Note: the PDK is modified. The flow below ran on ASAP7 with modified .lib files, in which the cells' delays, pin capacitances and power were randomly rescaled. The results are therefore not those of the original ASAP7. The other PDK files (.lef, .gds, wire RC) are unchanged.

===== src/rtl/mil1553_word_gen.sv =====
// MIL-STD-1553 word transmitter.
// Buffers 16-bit words from a valid/ready stream in a small FIFO and serialises
// each one as Manchester II: 3-bit-time sync, 16 data bits MSB first, odd parity.
// Ports:
//   aclk, arst        - clock, asynchronous active-high reset
//   s_tdata[15:0]     - word, bit 15 sent first
//   s_tuser[2:0]      - [0] command/status sync, [1] parity error, [2] Manchester error
//   s_tvalid/s_tready - input handshake (s_tready = FIFO not full, registered)
//   tx0_1553/tx1_1553 - differential line pair (00 when idle)
//   en_diff           - transceiver enable
//   busy              - transmitting, in gap, or FIFO holds words
//   words_sent[15:0]  - completed-word counter, wraps
module mil1553_word_gen #(
  parameter int unsigned CLOCK_SPEED = 50000000,
  parameter int unsigned BIT_RATE    = 1000000,
  parameter int unsigned GAP_BITS    = 4,
  parameter int unsigned FIFO_DEPTH  = 4,
  parameter bit          INVERT_DATA = 1'b0
) (
  input  logic        aclk,
  input  logic        arst,
  input  logic [15:0] s_tdata,
  input  logic [2:0]  s_tuser,
  input  logic        s_tvalid,
  output logic        s_tready,
  output logic        tx0_1553,
  output logic        tx1_1553,
  output logic        en_diff,
  output logic        busy,
  output logic [15:0] words_sent
);

  localparam int unsigned CPB       = CLOCK_SPEED / BIT_RATE;
  localparam int unsigned HALF      = CPB / 2;
  localparam int unsigned SYNC_LEN  = 3 * CPB;
  localparam int unsigned SYNC_HALF = SYNC_LEN / 2;
  localparam int unsigned GAP_LEN   = GAP_BITS * CPB;
  localparam int unsigned GAP_LAST  = (GAP_LEN > 0) ? GAP_LEN - 1 : 0;
  localparam int unsigned CYC_W     = $clog2(SYNC_LEN);
  localparam int unsigned GAP_W     = (GAP_LEN > 0) ? $clog2(GAP_LEN + 1) : 1;
  localparam int unsigned PTR_W     = $clog2(FIFO_DEPTH);
  localparam int unsigned CNT_W     = PTR_W + 1;
  localparam int unsigned ENT_W     = 19;

  if ((CPB < 4) || ((CPB % 2) != 0)) begin : g_bad_cpb
    $error("mil1553_word_gen: CLOCK_SPEED/BIT_RATE must be even and >= 4");
  end
  if ((FIFO_DEPTH < 2) || ((FIFO_DEPTH & (FIFO_DEPTH - 1)) != 0)) begin : g_bad_depth
    $error("mil1553_word_gen: FIFO_DEPTH must be a power of 2 and >= 2");
  end

  localparam logic [2:0] ST_IDLE   = 3'd0;
  localparam logic [2:0] ST_SYNC   = 3'd1;
  localparam logic [2:0] ST_DATA   = 3'd2;
  localparam logic [2:0] ST_PARITY = 3'd3;
  localparam logic [2:0] ST_GAP    = 3'd4;

  // FIFO storage and pointers
  logic [ENT_W-1:0] mem [FIFO_DEPTH];
  logic [PTR_W-1:0] wr_q, rd_q;
  logic [CNT_W-1:0] count_q, count_n;
  logic             push, pop, empty;
  logic [ENT_W-1:0] head;

  // FSM and datapath registers
  logic [2:0]       state_q, state_n;
  logic [CYC_W-1:0] cyc_q, cyc_n;
  logic [3:0]       bit_q, bit_n;
  logic [GAP_W-1:0] gap_q, gap_n;
  logic [15:0]      data_q, data_n;
  logic [2:0]       user_q, user_n;
  logic             par_q, par_n;
  logic [15:0]      words_q, words_n;
  logic             load, active, level, cur_bit;

  assign push  = s_tvalid & s_tready;
  assign empty = (count_q == '0);
  assign head  = mem[rd_q];

  // Next state, counters and the line level that goes with the next state
  always_comb begin
    state_n = state_q;
    cyc_n   = cyc_q;
    bit_n   = bit_q;
    gap_n   = gap_q;
    data_n  = data_q;
    user_n  = user_q;
    par_n   = par_q;
    words_n = words_q;
    load    = 1'b0;
    pop     = 1'b0;
    active  = 1'b0;
    level   = 1'b0;
    cur_bit = 1'b0;

    case (state_q)
      ST_IDLE: begin
        if (!empty) load = 1'b1;
      end
      ST_SYNC: begin
        if (cyc_q == CYC_W'(SYNC_LEN - 1)) begin
          state_n = ST_DATA;
          cyc_n   = '0;
          bit_n   = 4'd15;
        end else begin
          cyc_n = cyc_q + CYC_W'(1);
        end
      end
      ST_DATA: begin
        if (cyc_q == CYC_W'(CPB - 1)) begin
          cyc_n = '0;
          if (bit_q == 4'd0) state_n = ST_PARITY;
          else               bit_n   = bit_q - 4'd1;
        end else begin
          cyc_n = cyc_q + CYC_W'(1);
        end
      end
      ST_PARITY: begin
        if (cyc_q == CYC_W'(CPB - 1)) begin
          words_n = words_q + 16'd1;
          if (GAP_LEN > 0) begin
            state_n = ST_GAP;
            gap_n   = '0;
          end else if (!empty) begin
            load = 1'b1;
          end else begin
            state_n = ST_IDLE;
          end
        end else begin
          cyc_n = cyc_q + CYC_W'(1);
        end
      end
      ST_GAP: begin
        // A waiting word is popped on the last gap cycle so the idle line lasts
        // exactly GAP_BITS bit-times between words.
        if (gap_q == GAP_W'(GAP_LAST)) begin
          if (!empty) load = 1'b1;
          else        state_n = ST_IDLE;
        end else begin
          gap_n = gap_q + GAP_W'(1);
        end
      end
      default: state_n = ST_IDLE;
    endcase

    // Pop the FIFO head and start its sync
    if (load) begin
      pop     = 1'b1;
      state_n = ST_SYNC;
      cyc_n   = '0;
      data_n  = head[15:0];
      user_n  = head[18:16];
      par_n   = (~^head[15:0]) ^ head[17];
    end

    // tx0 level: a one is low-then-high, a zero is high-then-low
    case (state_n)
      ST_SYNC: begin
        active = 1'b1;
        level  = (cyc_n < CYC_W'(SYNC_HALF)) ? ~user_n[0] : user_n[0];
      end
      ST_DATA: begin
        active  = 1'b1;
        cur_bit = data_n[bit_n];
        // Manchester error: bit 15 keeps its first-half level for the whole bit
        if ((cyc_n < CYC_W'(HALF)) || (user_n[2] && (bit_n == 4'd15))) level = ~cur_bit;
        else                                                            level = cur_bit;
      end
      ST_PARITY: begin
        active  = 1'b1;
        cur_bit = par_n;
        level   = (cyc_n < CYC_W'(HALF)) ? ~cur_bit : cur_bit;
      end
      default: ;
    endcase

    count_n = count_q + CNT_W'(push) - CNT_W'(pop);
  end

  // FIFO write port
  always_ff @(posedge aclk) begin
    if (push) mem[wr_q] <= {s_tuser, s_tdata};
  end

  // State, counters and registered outputs
  always_ff @(posedge aclk or posedge arst) begin
    if (arst) begin
      state_q    <= ST_IDLE;
      cyc_q      <= '0;
      bit_q      <= '0;
      gap_q      <= '0;
      data_q     <= '0;
      user_q     <= '0;
      par_q      <= 1'b0;
      words_q    <= '0;
      wr_q       <= '0;
      rd_q       <= '0;
      count_q    <= '0;
      s_tready   <= 1'b0;
      tx0_1553   <= 1'b0;
      tx1_1553   <= 1'b0;
      en_diff    <= 1'b0;
      busy       <= 1'b0;
      words_sent <= '0;
    end else begin
      state_q    <= state_n;
      cyc_q      <= cyc_n;
      bit_q      <= bit_n;
      gap_q      <= gap_n;
      data_q     <= data_n;
      user_q     <= user_n;
      par_q      <= par_n;
      words_q    <= words_n;
      count_q    <= count_n;
      if (push) wr_q <= wr_q + PTR_W'(1);
      if (pop)  rd_q <= rd_q + PTR_W'(1);
      s_tready   <= (count_n != CNT_W'(FIFO_DEPTH));
      busy       <= (state_n != ST_IDLE) || (count_n != '0);
      tx0_1553   <= active & (level ^ INVERT_DATA);
      tx1_1553   <= active & ~(level ^ INVERT_DATA);
      en_diff    <= active;
      words_sent <= words_n;
    end
  end

endmodule


===== config.mk =====
export PLATFORM = asap7
export DESIGN_NAME = mil1553_word_gen
export DESIGN_NICKNAME = d
export VERILOG_FILES = /design/src/rtl/mil1553_word_gen.sv
export SDC_FILE = /design/constraint.sdc
export NUM_CORES = 1
export LEC_CHECK = 0
export BC_NLDM_LIB_FILES = /design/modified/asap7sc7p5t_AO_RVT_FF_nldm_211120.lib /design/modified/asap7sc7p5t_INVBUF_RVT_FF_nldm_220122.lib /design/modified/asap7sc7p5t_OA_RVT_FF_nldm_211120.lib /design/modified/asap7sc7p5t_SIMPLE_RVT_FF_nldm_211120.lib /design/modified/asap7sc7p5t_SEQ_RVT_FF_nldm_220123.lib
export BUFFER_PORTS_ARGS = -buffer_cell BUFx2_ASAP7_75t_R
export CORE_UTILIZATION = 30
export CORNER = BC
export CTS_CLUSTER_SIZE = 10
export DETAILED_ROUTE_END_ITERATION = 12
export SYNTH_ARGS = -nofsm -noshare
export SYNTH_HDL_FRONTEND = slang
export SYNTH_SLANG_ARGS = --single-unit

===== constraint.sdc =====
# times in ps, capacitances in fF
create_clock -name aclk -period 390 [get_ports aclk]
set_clock_uncertainty 15 [all_clocks]
set_input_delay 19.5 -clock aclk [delete_from_list [all_inputs] [get_ports aclk]]
set_output_delay 19.5 -clock aclk [all_outputs]
set_load 10 [all_outputs]

===== asap7_excerpts/config.mk =====
# Some lines of asap7/config.mk
# The design's config.mk overrides what is set with ?=.
export DONT_USE_CELLS          = *x1p*_ASAP7* *xp*_ASAP7*
export DONT_USE_CELLS          += SDF* ICG*
export PLACE_DENSITY ?= 0.60
export MIN_ROUTING_LAYER       ?= M2
export MIN_CLK_ROUTING_LAYER   ?= M4
export MAX_ROUTING_LAYER       ?= M7

===== asap7_excerpts/tech.lef =====
# Some lines of asap7/lef/asap7_tech_1x_201209.lef
LAYER M1
  TYPE ROUTING ;
  DIRECTION VERTICAL ;
  PITCH 0.036 ;
  WIDTH 0.018 ;
END M1
LAYER M2
  TYPE ROUTING ;
  DIRECTION HORIZONTAL ;
  WIDTH 0.018 ;
  PITCH 0.045 0.036 ;
END M2
LAYER M3
  TYPE ROUTING ;
  DIRECTION VERTICAL ;
  PITCH 0.036 ;
  WIDTH 0.018 ;
END M3
LAYER M4
  TYPE ROUTING ;
  DIRECTION HORIZONTAL ;
  PITCH 0.048 ;
  WIDTH 0.024 ;
END M4
LAYER M5
  TYPE ROUTING ;
  DIRECTION VERTICAL ;
  PITCH 0.048 ;
  WIDTH 0.024 ;
END M5
LAYER M6
  TYPE ROUTING ;
  DIRECTION HORIZONTAL ;
  PITCH 0.064 ;
  WIDTH 0.032 ;
END M6
LAYER M7
  TYPE ROUTING ;
  DIRECTION VERTICAL ;
  PITCH 0.064 ;
  WIDTH 0.032 ;
  TYPE ROUTING ;
  DIRECTION VERTICAL ;
END M7
# Some lines of asap7/lef/asap7sc7p5t_28_R_1x_220121a.lef
SITE asap7sc7p5t
  CLASS CORE ;
  SIZE 0.054 BY 0.270 ;
END asap7sc7p5t

===== asap7_excerpts/setRC.tcl =====
# Some lines of asap7/setRC.tcl
# Resistance in kohm and capacitance in fF, per um of wire. Final timing uses extracted values instead.
set_layer_rc -layer M2 -resistance 4.62311E-02 -capacitance 1.84542E-01
set_layer_rc -layer M3 -resistance 3.63251E-02 -capacitance 1.53955E-01
set_layer_rc -layer M4 -resistance 2.03083E-02 -capacitance 1.89434E-01
set_layer_rc -layer M5 -resistance 1.93005E-02 -capacitance 1.71593E-01
set_layer_rc -layer M6 -resistance 1.18619E-02 -capacitance 1.76146E-01
set_layer_rc -layer M7 -resistance 1.25311E-02 -capacitance 1.47030E-01
set_wire_rc -signal -resistance 3.23151E-02 -capacitance 1.73323E-01
set_wire_rc -clock -resistance 5.13971E-02 -capacitance 1.44549E-01

===== asap7_excerpts/modified/cells.lib =====
/* modified .lib: these are not the original PDK's values */
/* An excerpt, not the whole library; the values are the modified ones that the flow read. Cells:
   for some kinds of gate, the type with the most total area after synthesis. It also covers part of
   the worst setup path after synthesis. Some of that path's arcs have their delay table, with only
   the index points near the path's slews and loads. Of an arc's conditions, only those that set its
   delay on the path are kept. Further tables are examples, with their first few index points only.
   All files have the units and conditions of the first. Everything else is left out. */
/* /design/modified/asap7sc7p5t_AO_RVT_FF_nldm_211120.lib (modified) */
library (asap7sc7p5t_AO_RVT_FF_nldm_211120) {
  delay_model : table_lookup;
  capacitive_load_unit (1,ff);
  leakage_power_unit : "1pW";
  time_unit : "1ps";
  voltage_unit : "1V";
  nom_voltage : 0.77;
  lu_table_template (delay_template_7x7_x1) {
    variable_1 : input_net_transition;
    variable_2 : total_output_net_capacitance;
  }
  power_lut_template (power_template_7x7_x1) {
    variable_1 : input_transition_time;
    variable_2 : total_output_net_capacitance;
  }
  cell (AO21x1_ASAP7_75t_R) {
    area : 0.08748;
    leakage_power () {
      value : 38.5471;
    }
    pin (Y) {
      direction : output;
      function : "(A1 * A2) + (B)";
      timing () {
        related_pin : "A1";
        timing_sense : positive_unate;
        timing_type : combinational;
        cell_rise (delay_template_7x7_x1) {
          index_1 ("5, 10, 20");
          index_2 ("0.72, 1.44");
          values ( \
            "14.3974, 17.0535", \
            "15.4226, 18.0829", \
            "17.1199, 19.8289" \
          );
        }
      }
      internal_power () {
        related_pin : "B";
        when : "(!A1 * !A2)";
        rise_power (power_template_7x7_x1) {
          index_1 ("5, 10");
          index_2 ("0.72, 1.44, 2.88");
          values ( \
            "0.0697553, 0.0730369, 0.0758828", \
            "0.0664059, 0.0691062, 0.0720518" \
          );
        }
      }
    }
    pin (A1) {
      direction : input;
      capacitance : 0.545607;
    }
    pin (A2) {
      direction : input;
      capacitance : 0.558072;
    }
    pin (B) {
      direction : input;
      capacitance : 0.558327;
    }
  }
}
/* /design/modified/asap7sc7p5t_INVBUF_RVT_FF_nldm_220122.lib (modified) */
library (asap7sc7p5t_INVBUF_RVT_FF_nldm_211120) {
  lu_table_template (delay_template_7x7_x1) {
    variable_1 : input_net_transition;
    variable_2 : total_output_net_capacitance;
  }
  cell (BUFx2_ASAP7_75t_R) {
    area : 0.0729;
    leakage_power () {
      value : 46.9684;
    }
    pin (Y) {
      direction : output;
      function : "A";
      timing () {
        related_pin : "A";
        timing_sense : positive_unate;
        timing_type : combinational;
        cell_rise (delay_template_7x7_x1) {
          index_1 ("5, 10, 20");
          index_2 ("2.88, 5.76, 11.52");
          values ( \
            "17.7206, 22.5189, 31.5981", \
            "19.5178, 24.319, 33.3966", \
            "22.6982, 27.4873, 36.5636" \
          );
        }
      }
    }
    pin (A) {
      direction : input;
      capacitance : 0.594353;
    }
  }
  cell (INVx1_ASAP7_75t_R) {
    area : 0.04374;
    leakage_power () {
      value : 20.5482;
    }
    pin (Y) {
      direction : output;
      function : "!A";
      timing () {
        related_pin : "A";
        timing_sense : negative_unate;
        timing_type : combinational;
        cell_fall (delay_template_7x7_x1) {
          index_1 ("10, 20");
          index_2 ("0.72, 1.44");
          values ( \
            "6.56058, 8.80975", \
            "8.25995, 11.2778" \
          );
        }
      }
    }
    pin (A) {
      direction : input;
      capacitance : 0.704227;
    }
  }
}
/* /design/modified/asap7sc7p5t_OA_RVT_FF_nldm_211120.lib (modified) */
library (asap7sc7p5t_OA_RVT_FF_nldm_211120) {
  lu_table_template (delay_template_7x7_x1) {
    variable_1 : input_net_transition;
    variable_2 : total_output_net_capacitance;
  }
  cell (OA211x2_ASAP7_75t_R) {
    area : 0.11664;
    leakage_power () {
      value : 72.5142;
    }
    pin (Y) {
      direction : output;
      function : "(A1 * B * C) + (A2 * B * C)";
      timing () {
        related_pin : "A1";
        timing_sense : positive_unate;
        timing_type : combinational;
        cell_rise (delay_template_7x7_x1) {
          index_1 ("5, 10, 20");
          index_2 ("1.44, 2.88, 5.76");
          values ( \
            "20.1334, 23.1332, 28.0879", \
            "21.6098, 24.5102, 29.4887", \
            "24.4526, 27.4233, 32.3831" \
          );
        }
      }
    }
    pin (A1) {
      direction : input;
      capacitance : 0.432933;
    }
    pin (A2) {
      direction : input;
      capacitance : 0.456335;
    }
    pin (B) {
      direction : input;
      capacitance : 0.349614;
    }
    pin (C) {
      direction : input;
      capacitance : 0.357809;
    }
  }
}
/* /design/modified/asap7sc7p5t_SIMPLE_RVT_FF_nldm_211120.lib (modified) */
library (asap7sc7p5t_SIMPLE_RVT_FF_nldm_250407) {
  lu_table_template (delay_template_7x7) {
    variable_1 : input_net_transition;
    variable_2 : total_output_net_capacitance;
  }
  power_lut_template (power_template_7x7) {
    variable_1 : input_transition_time;
    variable_2 : total_output_net_capacitance;
  }
  cell (AND3x1_ASAP7_75t_R) {
    area : 0.08748;
    cell_leakage_power : 61.903;
    leakage_power () {
      value : 61.903;
    }
    pin (Y) {
      direction : output;
      function : "(A * B * C)";
      timing () {
        related_pin : "A";
        timing_sense : positive_unate;
        timing_type : combinational;
        cell_rise (delay_template_7x7) {
          index_1 ("5, 10");
          index_2 ("0.72, 1.44, 2.88");
          values ( \
            "15.2327, 17.7084, 21.9358", \
            "16.4471, 18.909, 23.1298" \
          );
        }
      }
    }
    pin (A) {
      direction : input;
      capacitance : 0.516124;
    }
    pin (B) {
      direction : input;
      capacitance : 0.483833;
    }
    pin (C) {
      direction : input;
      capacitance : 0.509879;
    }
  }
  cell (FAx1_ASAP7_75t_R) {
    area : 0.20412;
    cell_leakage_power : 135.25;
    leakage_power () {
      value : 135.25;
    }
    pin (CON) {
      direction : output;
      function : "(!A * !B) + (!A * !CI) + (!B * !CI)";
      timing () {
        related_pin : "CI";
        timing_sense : negative_unate;
        timing_type : combinational;
        when : "(A * !B)";
        cell_fall (delay_template_7x7) {
          index_1 ("10, 20, 40, 80");
          index_2 ("0.72, 1.44, 2.88");
          values ( \
            "13.8068, 17.2078, 23.8428", \
            "17.0332, 20.5415, 27.1947", \
            "21.375, 25.9999, 33.8199", \
            "26.8672, 32.8728, 43.1788" \
          );
        }
      }
    }
    pin (SN) {
      direction : output;
      function : "(A * B * !CI) + (A * !B * CI) + (!A * B * CI) + (!A * !B * !CI)";
    }
    pin (A) {
      direction : input;
      capacitance : 1.81852;
    }
    pin (B) {
      direction : input;
      capacitance : 1.99536;
    }
    pin (CI) {
      direction : input;
      capacitance : 1.46965;
    }
  }
  cell (NAND2x1_ASAP7_75t_R) {
    area : 0.08748;
    cell_leakage_power : 40.8928;
    leakage_power () {
      value : 40.8928;
    }
    pin (Y) {
      direction : output;
      function : "(!A) + (!B)";
      timing () {
        related_pin : "B";
        timing_sense : negative_unate;
        timing_type : combinational;
        cell_rise (delay_template_7x7) {
          index_1 ("10, 20");
          index_2 ("1.44, 2.88");
          values ( \
            "14.8746, 20.8353", \
            "19.26, 25.8972" \
          );
        }
      }
    }
    pin (A) {
      direction : input;
      capacitance : 0.744496;
    }
    pin (B) {
      direction : input;
      capacitance : 0.745579;
    }
  }
  cell (NOR2x1_ASAP7_75t_R) {
    area : 0.08748;
    cell_leakage_power : 32.5698;
    leakage_power () {
      value : 32.5698;
    }
    pin (Y) {
      direction : output;
      function : "(!A * !B)";
      timing () {
        related_pin : "A";
        timing_sense : negative_unate;
        timing_type : combinational;
        cell_rise (delay_template_7x7) {
          index_1 ("5, 10, 20");
          index_2 ("0.72, 1.44");
          values ( \
            "10.0221, 12.8124", \
            "11.8222, 14.7016", \
            "14.1415, 17.5745" \
          );
        }
      }
      internal_power () {
        related_pin : "B";
        rise_power (power_template_7x7) {
          index_1 ("5, 10, 20");
          index_2 ("0.72, 1.44");
          values ( \
            "0.54781, 0.56047", \
            "0.533735, 0.544234", \
            "0.531248, 0.536575" \
          );
        }
      }
    }
    pin (A) {
      direction : input;
      capacitance : 0.751714;
    }
    pin (B) {
      direction : input;
      capacitance : 0.761891;
    }
  }
  cell (OR2x2_ASAP7_75t_R) {
    area : 0.08748;
    pin (Y) {
      direction : output;
      function : "(A) + (B)";
      timing () {
        related_pin : "B";
        timing_sense : positive_unate;
        timing_type : combinational;
        cell_rise (delay_template_7x7) {
          index_1 ("10, 20");
          index_2 ("1.44, 2.88, 5.76");
          values ( \
            "19.4055, 22.4313, 27.779", \
            "22.9869, 26.0092, 31.3598" \
          );
        }
      }
    }
    pin (A) {
      direction : input;
      capacitance : 0.499484;
    }
    pin (B) {
      direction : input;
      capacitance : 0.497677;
    }
  }
  cell (OR3x1_ASAP7_75t_R) {
    area : 0.08748;
    cell_leakage_power : 67.7102;
    leakage_power () {
      value : 67.7102;
    }
    pin (Y) {
      direction : output;
      function : "(A) + (B) + (C)";
    }
    pin (A) {
      direction : input;
      capacitance : 0.568715;
    }
    pin (B) {
      direction : input;
      capacitance : 0.533473;
    }
    pin (C) {
      direction : input;
      capacitance : 0.562253;
    }
  }
  cell (TIEHIx1_ASAP7_75t_R) {
    area : 0.04374;
    cell_leakage_power : 0.467017;
    leakage_power () {
      value : 0.467017;
    }
    pin (H) {
      direction : output;
      function : "1";
    }
  }
  cell (XNOR2x2_ASAP7_75t_R) {
    area : 0.16038;
    cell_leakage_power : 114.23;
    leakage_power () {
      value : 114.23;
    }
    pin (Y) {
      direction : output;
      function : "(A * B) + (!A * !B)";
      timing () {
        related_pin : "A";
        timing_sense : negative_unate;
        timing_type : combinational;
        when : "!B";
        cell_fall (delay_template_7x7) {
          index_1 ("20, 40, 80");
          index_2 ("1.44, 2.88");
          values ( \
            "33.5977, 36.6506", \
            "37.4548, 40.5081", \
            "42.7511, 45.798" \
          );
        }
      }
    }
    pin (A) {
      direction : input;
      capacitance : 0.822502;
    }
    pin (B) {
      direction : input;
      capacitance : 0.770898;
    }
  }
}
/* /design/modified/asap7sc7p5t_SEQ_RVT_FF_nldm_220123.lib (modified) */
library (asap7sc7p5t_SEQ_RVT_FF_nldm_220123) {
  lu_table_template (delay_template_7x7) {
    variable_1 : input_net_transition;
    variable_2 : total_output_net_capacitance;
  }
  power_lut_template (passive_power_template_7x1) {
    variable_1 : input_transition_time;
  }
  cell (DFFASRHQNx1_ASAP7_75t_R) {
    area : 0.37908;
    leakage_power () {
      value : 106.776;
    }
    pin (QN) {
      direction : output;
      function : "IQN";
      timing () {
        related_pin : "CLK";
        timing_sense : non_unate;
        timing_type : rising_edge;
        cell_fall (delay_template_7x7) {
          index_1 ("5, 10");
          index_2 ("1.44, 2.88, 5.76");
          values ( \
            "62.2787, 72.0052, 86.8404", \
            "64.646, 74.3735, 89.2043" \
          );
        }
      }
    }
    pin (CLK) {
      direction : input;
      capacitance : 0.447805;
      internal_power () {
        when : "(!D * !RESETN * !SETN * !QN)";
        rise_power (passive_power_template_7x1) {
          index_1 ("5, 10");
          values ( \
            "0.284325, 0.280211" \
          );
        }
      }
    }
    pin (D) {
      direction : input;
      capacitance : 0.554852;
    }
    pin (RESETN) {
      direction : input;
      capacitance : 0.714589;
    }
    pin (SETN) {
      direction : input;
      capacitance : 1.03637;
    }
    ff (IQN,IQNN) {
      clear : "!SETN";
      clocked_on : "CLK";
      next_state : "!D";
      preset : "!RESETN";
    }
  }
}

(results with the modified .lib)
# Use of the excerpt's cells after synthesis
[synth_cell_usage] cell="DFFASRHQNx1" count=70 area_um2=26.536
[synth_cell_usage] cell="AO21x1" count=112 area_um2=9.798
[synth_cell_usage] cell="NOR2x1" count=99 area_um2=8.661
[synth_cell_usage] cell="XNOR2x2" count=38 area_um2=6.094
[synth_cell_usage] cell="INVx1" count=87 area_um2=3.805
[synth_cell_usage] cell="BUFx2" count=47 area_um2=3.426
[synth_cell_usage] cell="OA211x2" count=29 area_um2=3.383
[synth_cell_usage] cell="NAND2x1" count=37 area_um2=3.237
[synth_cell_usage] cell="AND3x1" count=25 area_um2=2.187
[synth_cell_usage] cell="OR3x1" count=18 area_um2=1.575
[synth_cell_usage] cell="OR2x2" count=15 area_um2=1.312
[synth_cell_usage] cell="FAx1" count=1 area_um2=0.204
[synth_cell_usage] cell="TIEHIx1" count=1 area_um2=0.044
[synth_cell_usage] cell="types not in the excerpt (27)" count=214 area_um2=38.681
[synth_cell_usage] cell="total" count=793 area_um2=108.942

# Cell delays on the worst setup path before layout
# Ideal clock, no wire load.
[synth_path_start] path_type="register to register" launch_clk_at_ps=0.0
[synth_arcs] cell="DFFASRHQNx1" arc="CLK->QN" edge_in_out="rise->fall" in_slew_ps=0.0 fanout=8 output_load_fF=4.32 cell_delay_ps=77.0
[synth_arcs] cell="NAND2x1" arc="A->Y" edge_in_out="fall->rise" in_slew_ps=51.8 fanout=4 output_load_fF=2.14 cell_delay_ps=36.7
[synth_arcs] cell="OR2x2" arc="A->Y" edge_in_out="rise->rise" in_slew_ps=41.4 fanout=1 output_load_fF=0.59 cell_delay_ps=28.2
[synth_arcs] cell="BUFx2" arc="A->Y" edge_in_out="rise->rise" in_slew_ps=8.5 fanout=6 output_load_fF=3.93 cell_delay_ps=20.7
[synth_arcs] cell="OR2x2" arc="B->Y" edge_in_out="rise->rise" in_slew_ps=17.2 fanout=2 output_load_fF=1.20 cell_delay_ps=21.5
[synth_arcs] cell="BUFx3" arc="A->Y" edge_in_out="rise->rise" in_slew_ps=9.6 fanout=10 output_load_fF=5.16 cell_delay_ps=19.8
[synth_arcs] cell="BUFx3" arc="A->Y" edge_in_out="rise->rise" in_slew_ps=15.8 fanout=10 output_load_fF=5.31 cell_delay_ps=22.0
[synth_arcs] cell="BUFx2" arc="A->Y" edge_in_out="rise->rise" in_slew_ps=16.3 fanout=10 output_load_fF=6.07 cell_delay_ps=26.8
[synth_arcs] cell="XNOR2x2" arc="A->Y" edge_in_out="rise->fall" in_slew_ps=24.6 fanout=2 output_load_fF=1.44 cell_delay_ps=34.5
[synth_arcs] cell="NAND2x1" arc="B->Y" edge_in_out="fall->rise" in_slew_ps=10.4 fanout=1 output_load_fF=1.47 cell_delay_ps=15.2
[synth_arcs] cell="FAx1" arc="CI->CON" edge_in_out="rise->fall" in_slew_ps=22.3 fanout=1 output_load_fF=0.70 cell_delay_ps=17.4
[synth_arcs] cell="XNOR2x2" arc="B->Y" edge_in_out="fall->rise" in_slew_ps=22.9 fanout=1 output_load_fF=0.77 cell_delay_ps=28.4
[synth_arcs] cell="XNOR2x2" arc="B->Y" edge_in_out="rise->rise" in_slew_ps=8.9 fanout=2 output_load_fF=1.26 cell_delay_ps=25.1
[synth_arcs] cell="INVx1" arc="A->Y" edge_in_out="rise->fall" in_slew_ps=10.3 fanout=2 output_load_fF=1.04 cell_delay_ps=7.6
[synth_arcs] cell="OR5x1" arc="E->Y" edge_in_out="fall->fall" in_slew_ps=8.8 fanout=1 output_load_fF=0.55 cell_delay_ps=40.5
[synth_path_end] t_arrival_ps=421.5 t_required_ps=364.1 path_slack_ps=-57.4

(results with the modified .lib)
==> metrics.txt <==
delay-heaviest family, CP simple AND/OR/NAND/NOR gates; PwrDens 13400 mW/mm^2; fillers between 1500 and 2000; WL M4 118 um; Max-Slew Margin vs Limit between 20% and 30%; Pins Over Slew Limit 0; failing checks setup timing; Initial Utilization a little under a third; Synth top area share around 24%; final clock period utilization by the worst path 101%; Overflow after GRT 0; vias in the first global route approximately 7100; sequential area share after synthesis 44.7%; Crit path required time 430 ps; CTS clk-pin slew, worst paths about 14 ps; WL/cell between 1.5 and 2 um; status complete, but fails checks; Top cell by count, worst path OR3x1; fraction of synthesized cell area in xor and xnor cells under 10%; Root Driver BUFx4; dpl hpwl between 1000 and 1500 um; Max Cap Violations 0; type of destination of the critical path flop; Die Wd between 20 and 25 um; core box area 359 sq um; Layout area overhead 25.2%; ranking of synthesized cells by area DFFASRHQNx1 (24%), DFFHQNx1 (20%), AO21x1 (9.0%); die area roughly 440 sq um; Arr. time, crit path between 400 and 500 ps; number of port buffers 42; most frequent cell after synthesis AO21x1; Worst Tran Pin Value approximately 240 ps; first-pass GRT wire length 3350 um; WHS Path Cells 6; Critical path buffers and inverters 1; clock buffer depth 2; post-route ant nets 0; biggest area consumer among synthesized cells DFFASRHQNx1; post-synthesis adder-cell area fraction less than 1%; Seq cells post-synth roughly 150; Mean Syn Cell Area ~0.14 sq um; CP startpoint kind flop; Max VDD drop about 4000 uV; Max Freq around 2500 MHz; Skew-Pair Late Insertion Delay 76 ps; Final Non-Filler Cells ~1200; CTS tree done; largest net degree at the start of global routing 68; Starting DRT DRC Count between 150 and 200; slowest CP cell DFFASRHQNx1; R2R depth 10; drt first pass iters 4; Async S/R FF share, synth 47.9%; Top FF cell, synth DFFHQNx1; worst-path cell chain INVx1 -> AND5x2 -> NAND2x2 -> OR4x1 -> OR5x1 -> OR2x2 -> OR3x1 -> OR3x1 -> OR3x1 -> XNOR2x1; io pins between 40 and 50; setup tns final -2.73 ps; Synth cell types 40; share of layout cells above drive strength 1 38.6%; placed inst area 121 sq um; Total GRT Usage 5.84%; Inst Count DP 1049; fin worst setup slack -2.21 ps; via-per-instance ratio 6.23; clk sinks 146; R2R Setup Slk -2 ps; WS Path Type flop to flop; Nets 1089; Critical Path Stages 10; Residual DRC 0; Routed M2 length roughly 920 um; max layer used M5; post-layout min period roughly 390 ps; Site Rows 70; M3 wire len between 1000 and 1500 um; top cells by count, synth AO21x1 (112), NOR2x1 (99), INVx1 (87), DFFHQNx1 (76), DFFASRHQNx1 (70); htree depth 4; Leak between 50 and 60 nW; simple-gate share of the synthesized area 22.2%; Total Wirelength about 2100 um; largest family of logic cells by synthesized area simple AND/OR/NAND/NOR gates; worst-path fanout max 4; vias between 7000 and 8000; endpoints failing setup 2; chip height roughly 21 um; Hold WC Path Type input pin to flop; number of diodes 0; Post-Synthesis Cells 793; slowest cell delay on critical path between 60 and 70 ps; final instance area roughly 140 sq um; final hold vios 0; Ys Warns 1; total CTS buffers 17; RSZ-0062 raised after global routing yes; Final Wtd Congestion 0.548; Hold Worst Slack 5.79 ps; area of the mapped netlist between 100 and 150 sq um; Compound-Gate Fraction of Synth Area around 19%
## sequential cells by signal, summed over array words and instances, names as in the netlist, 2 cells and up
| name | cells |
|---|---|
| bit_q | 4 |
| mem | 76 |
| rd_q | 2 |
| wr_q | 2 |
| data_q | 16 |
| gap_q | 8 |
| state_q | 3 |
| user_q | 2 |
| cyc_q | 8 |
| words_q | 16 |
| count_q | 3 |
## through the flow
| step | setup WS (ps) | total power [mW] | utilization (%) |
|---|---|---|---|
| 2_1_floorplan | -25.9 | 1.32 | - |
| 3_3_place_gp | -2.60 | 1.38 | 33.6 |
| 3_5_place_dp | -3.06 | 1.38 | 33.6 |
| 4_1_cts | -0.873 | 1.84 | 37.5 |
| 5_1_grt | -14.0 | 1.91 | 38.0 |
| 6_report | -2.21 | 1.83 | 38.0 |
## kinds of logic after synthesis
logic type | after synthesis
flip-flops | 146
buffers and inverters | 141
other | 1
XOR/XNOR | 44
adder cells (fa/ha/maj) | 1
AO/OA/AOI/OAI | 199
AND/OR/NAND/NOR | 261
## worst min-delay path: stages
cell and delay (ps):
BUFx2 12, BUFx2 14, BUFx2 15, BUFx2 15
BUFx2 18, AO21x1 18
## power breakdown
group          total (mW)  switching [mW]  internal [mW]
clock network       0.412           0.234          0.178
logic               0.658           0.308          0.350
registers           0.765          0.0988          0.666
total                1.83           0.641           1.19
## cell type report
type / instances / area [sq um] / area share, %
Clock buffer: 22 / 3.99 / 2.93
Clock inverter: 10 / 0.875 / 0.641
Inverter: 90 / 4.07 / 2.98
Multi-Input combinational cell: 505 / 52.6 / 38.6
Sequential cell: 146 / 48.7 / 35.7
Tap cell: 140 / 4.08 / 2.99
Tie cell: 70 / 3.06 / 2.25
Timing Repair Buffer: 236 / 19.0 / 13.9
## timing repair
item                                    CTS  global route
hold endpoints to repair                150             0
setup buffers                             1            11
hold buffers                            121             0
pin swaps                                 7            16
gates cloned                              0             5
gates resized for setup                   1            16
endpoints found under the setup margin    3             7
## layout by cell type, fill, tap and decap left out, drive strengths merged
| cell type | synthesis | routed |
|---|---|---|
| OR4 | 14 | 14 |
| NAND3 | 2 | 2 |
| AND3 | 25 | 25 |
| DFFASRHQN | 70 | 70 |
| AO21 | 112 | 112 |
| OAI21 | 22 | 22 |
| DFFHQN | 76 | 76 |
| AO211 | 5 | 5 |
| XNOR2 | 40 | 40 |
| TIEHI | 1 | 70 |
| NOR3 | 2 | 2 |
| NOR2 | 99 | 99 |
| AO22 | 1 | 1 |
| OA211 | 29 | 29 |
| OA31 | 1 | 1 |
| XOR2 | 4 | 4 |
| AO33 | 1 | 1 |
| AND4 | 5 | 5 |
| OR3 | 18 | 18 |
| AOI22 | 1 | 1 |
| INV | 90 | 100 |
| AO31 | 1 | 1 |
| NAND2 | 38 | 38 |
| AND2 | 24 | 24 |
| OA33 | 1 | 1 |
| FA | 1 | 1 |
| OR2 | 15 | 15 |
| OA21 | 18 | 18 |
| AND5 | 11 | 11 |
| AOI211 | 5 | 5 |
| BUF | 51 | 258 |
| OR5 | 8 | 8 |
| AO221 | 2 | 2 |
## per-layer routing
metal  up-vias  track usage (%)
M1        3111                -
M2        4210             13.7
M3         239             11.8
M4          31             1.73
M5           0             1.13
M6           0                0
M7           -                0
## worst paths after layout
path / endpoint / from
min in group asynchronous: words_q[11] / arst
setup / recovery: words_q[11] / cyc_q[0]
hold reg to reg: words_q[15] / words_q[15]
max in group asynchronous: words_q[12] / arst
setup reg to reg: words_q[11] / cyc_q[0]
hold / removal: mem[2][18] / s_tuser[2]
Note: power is estimated with default switching activity, not from simulation.
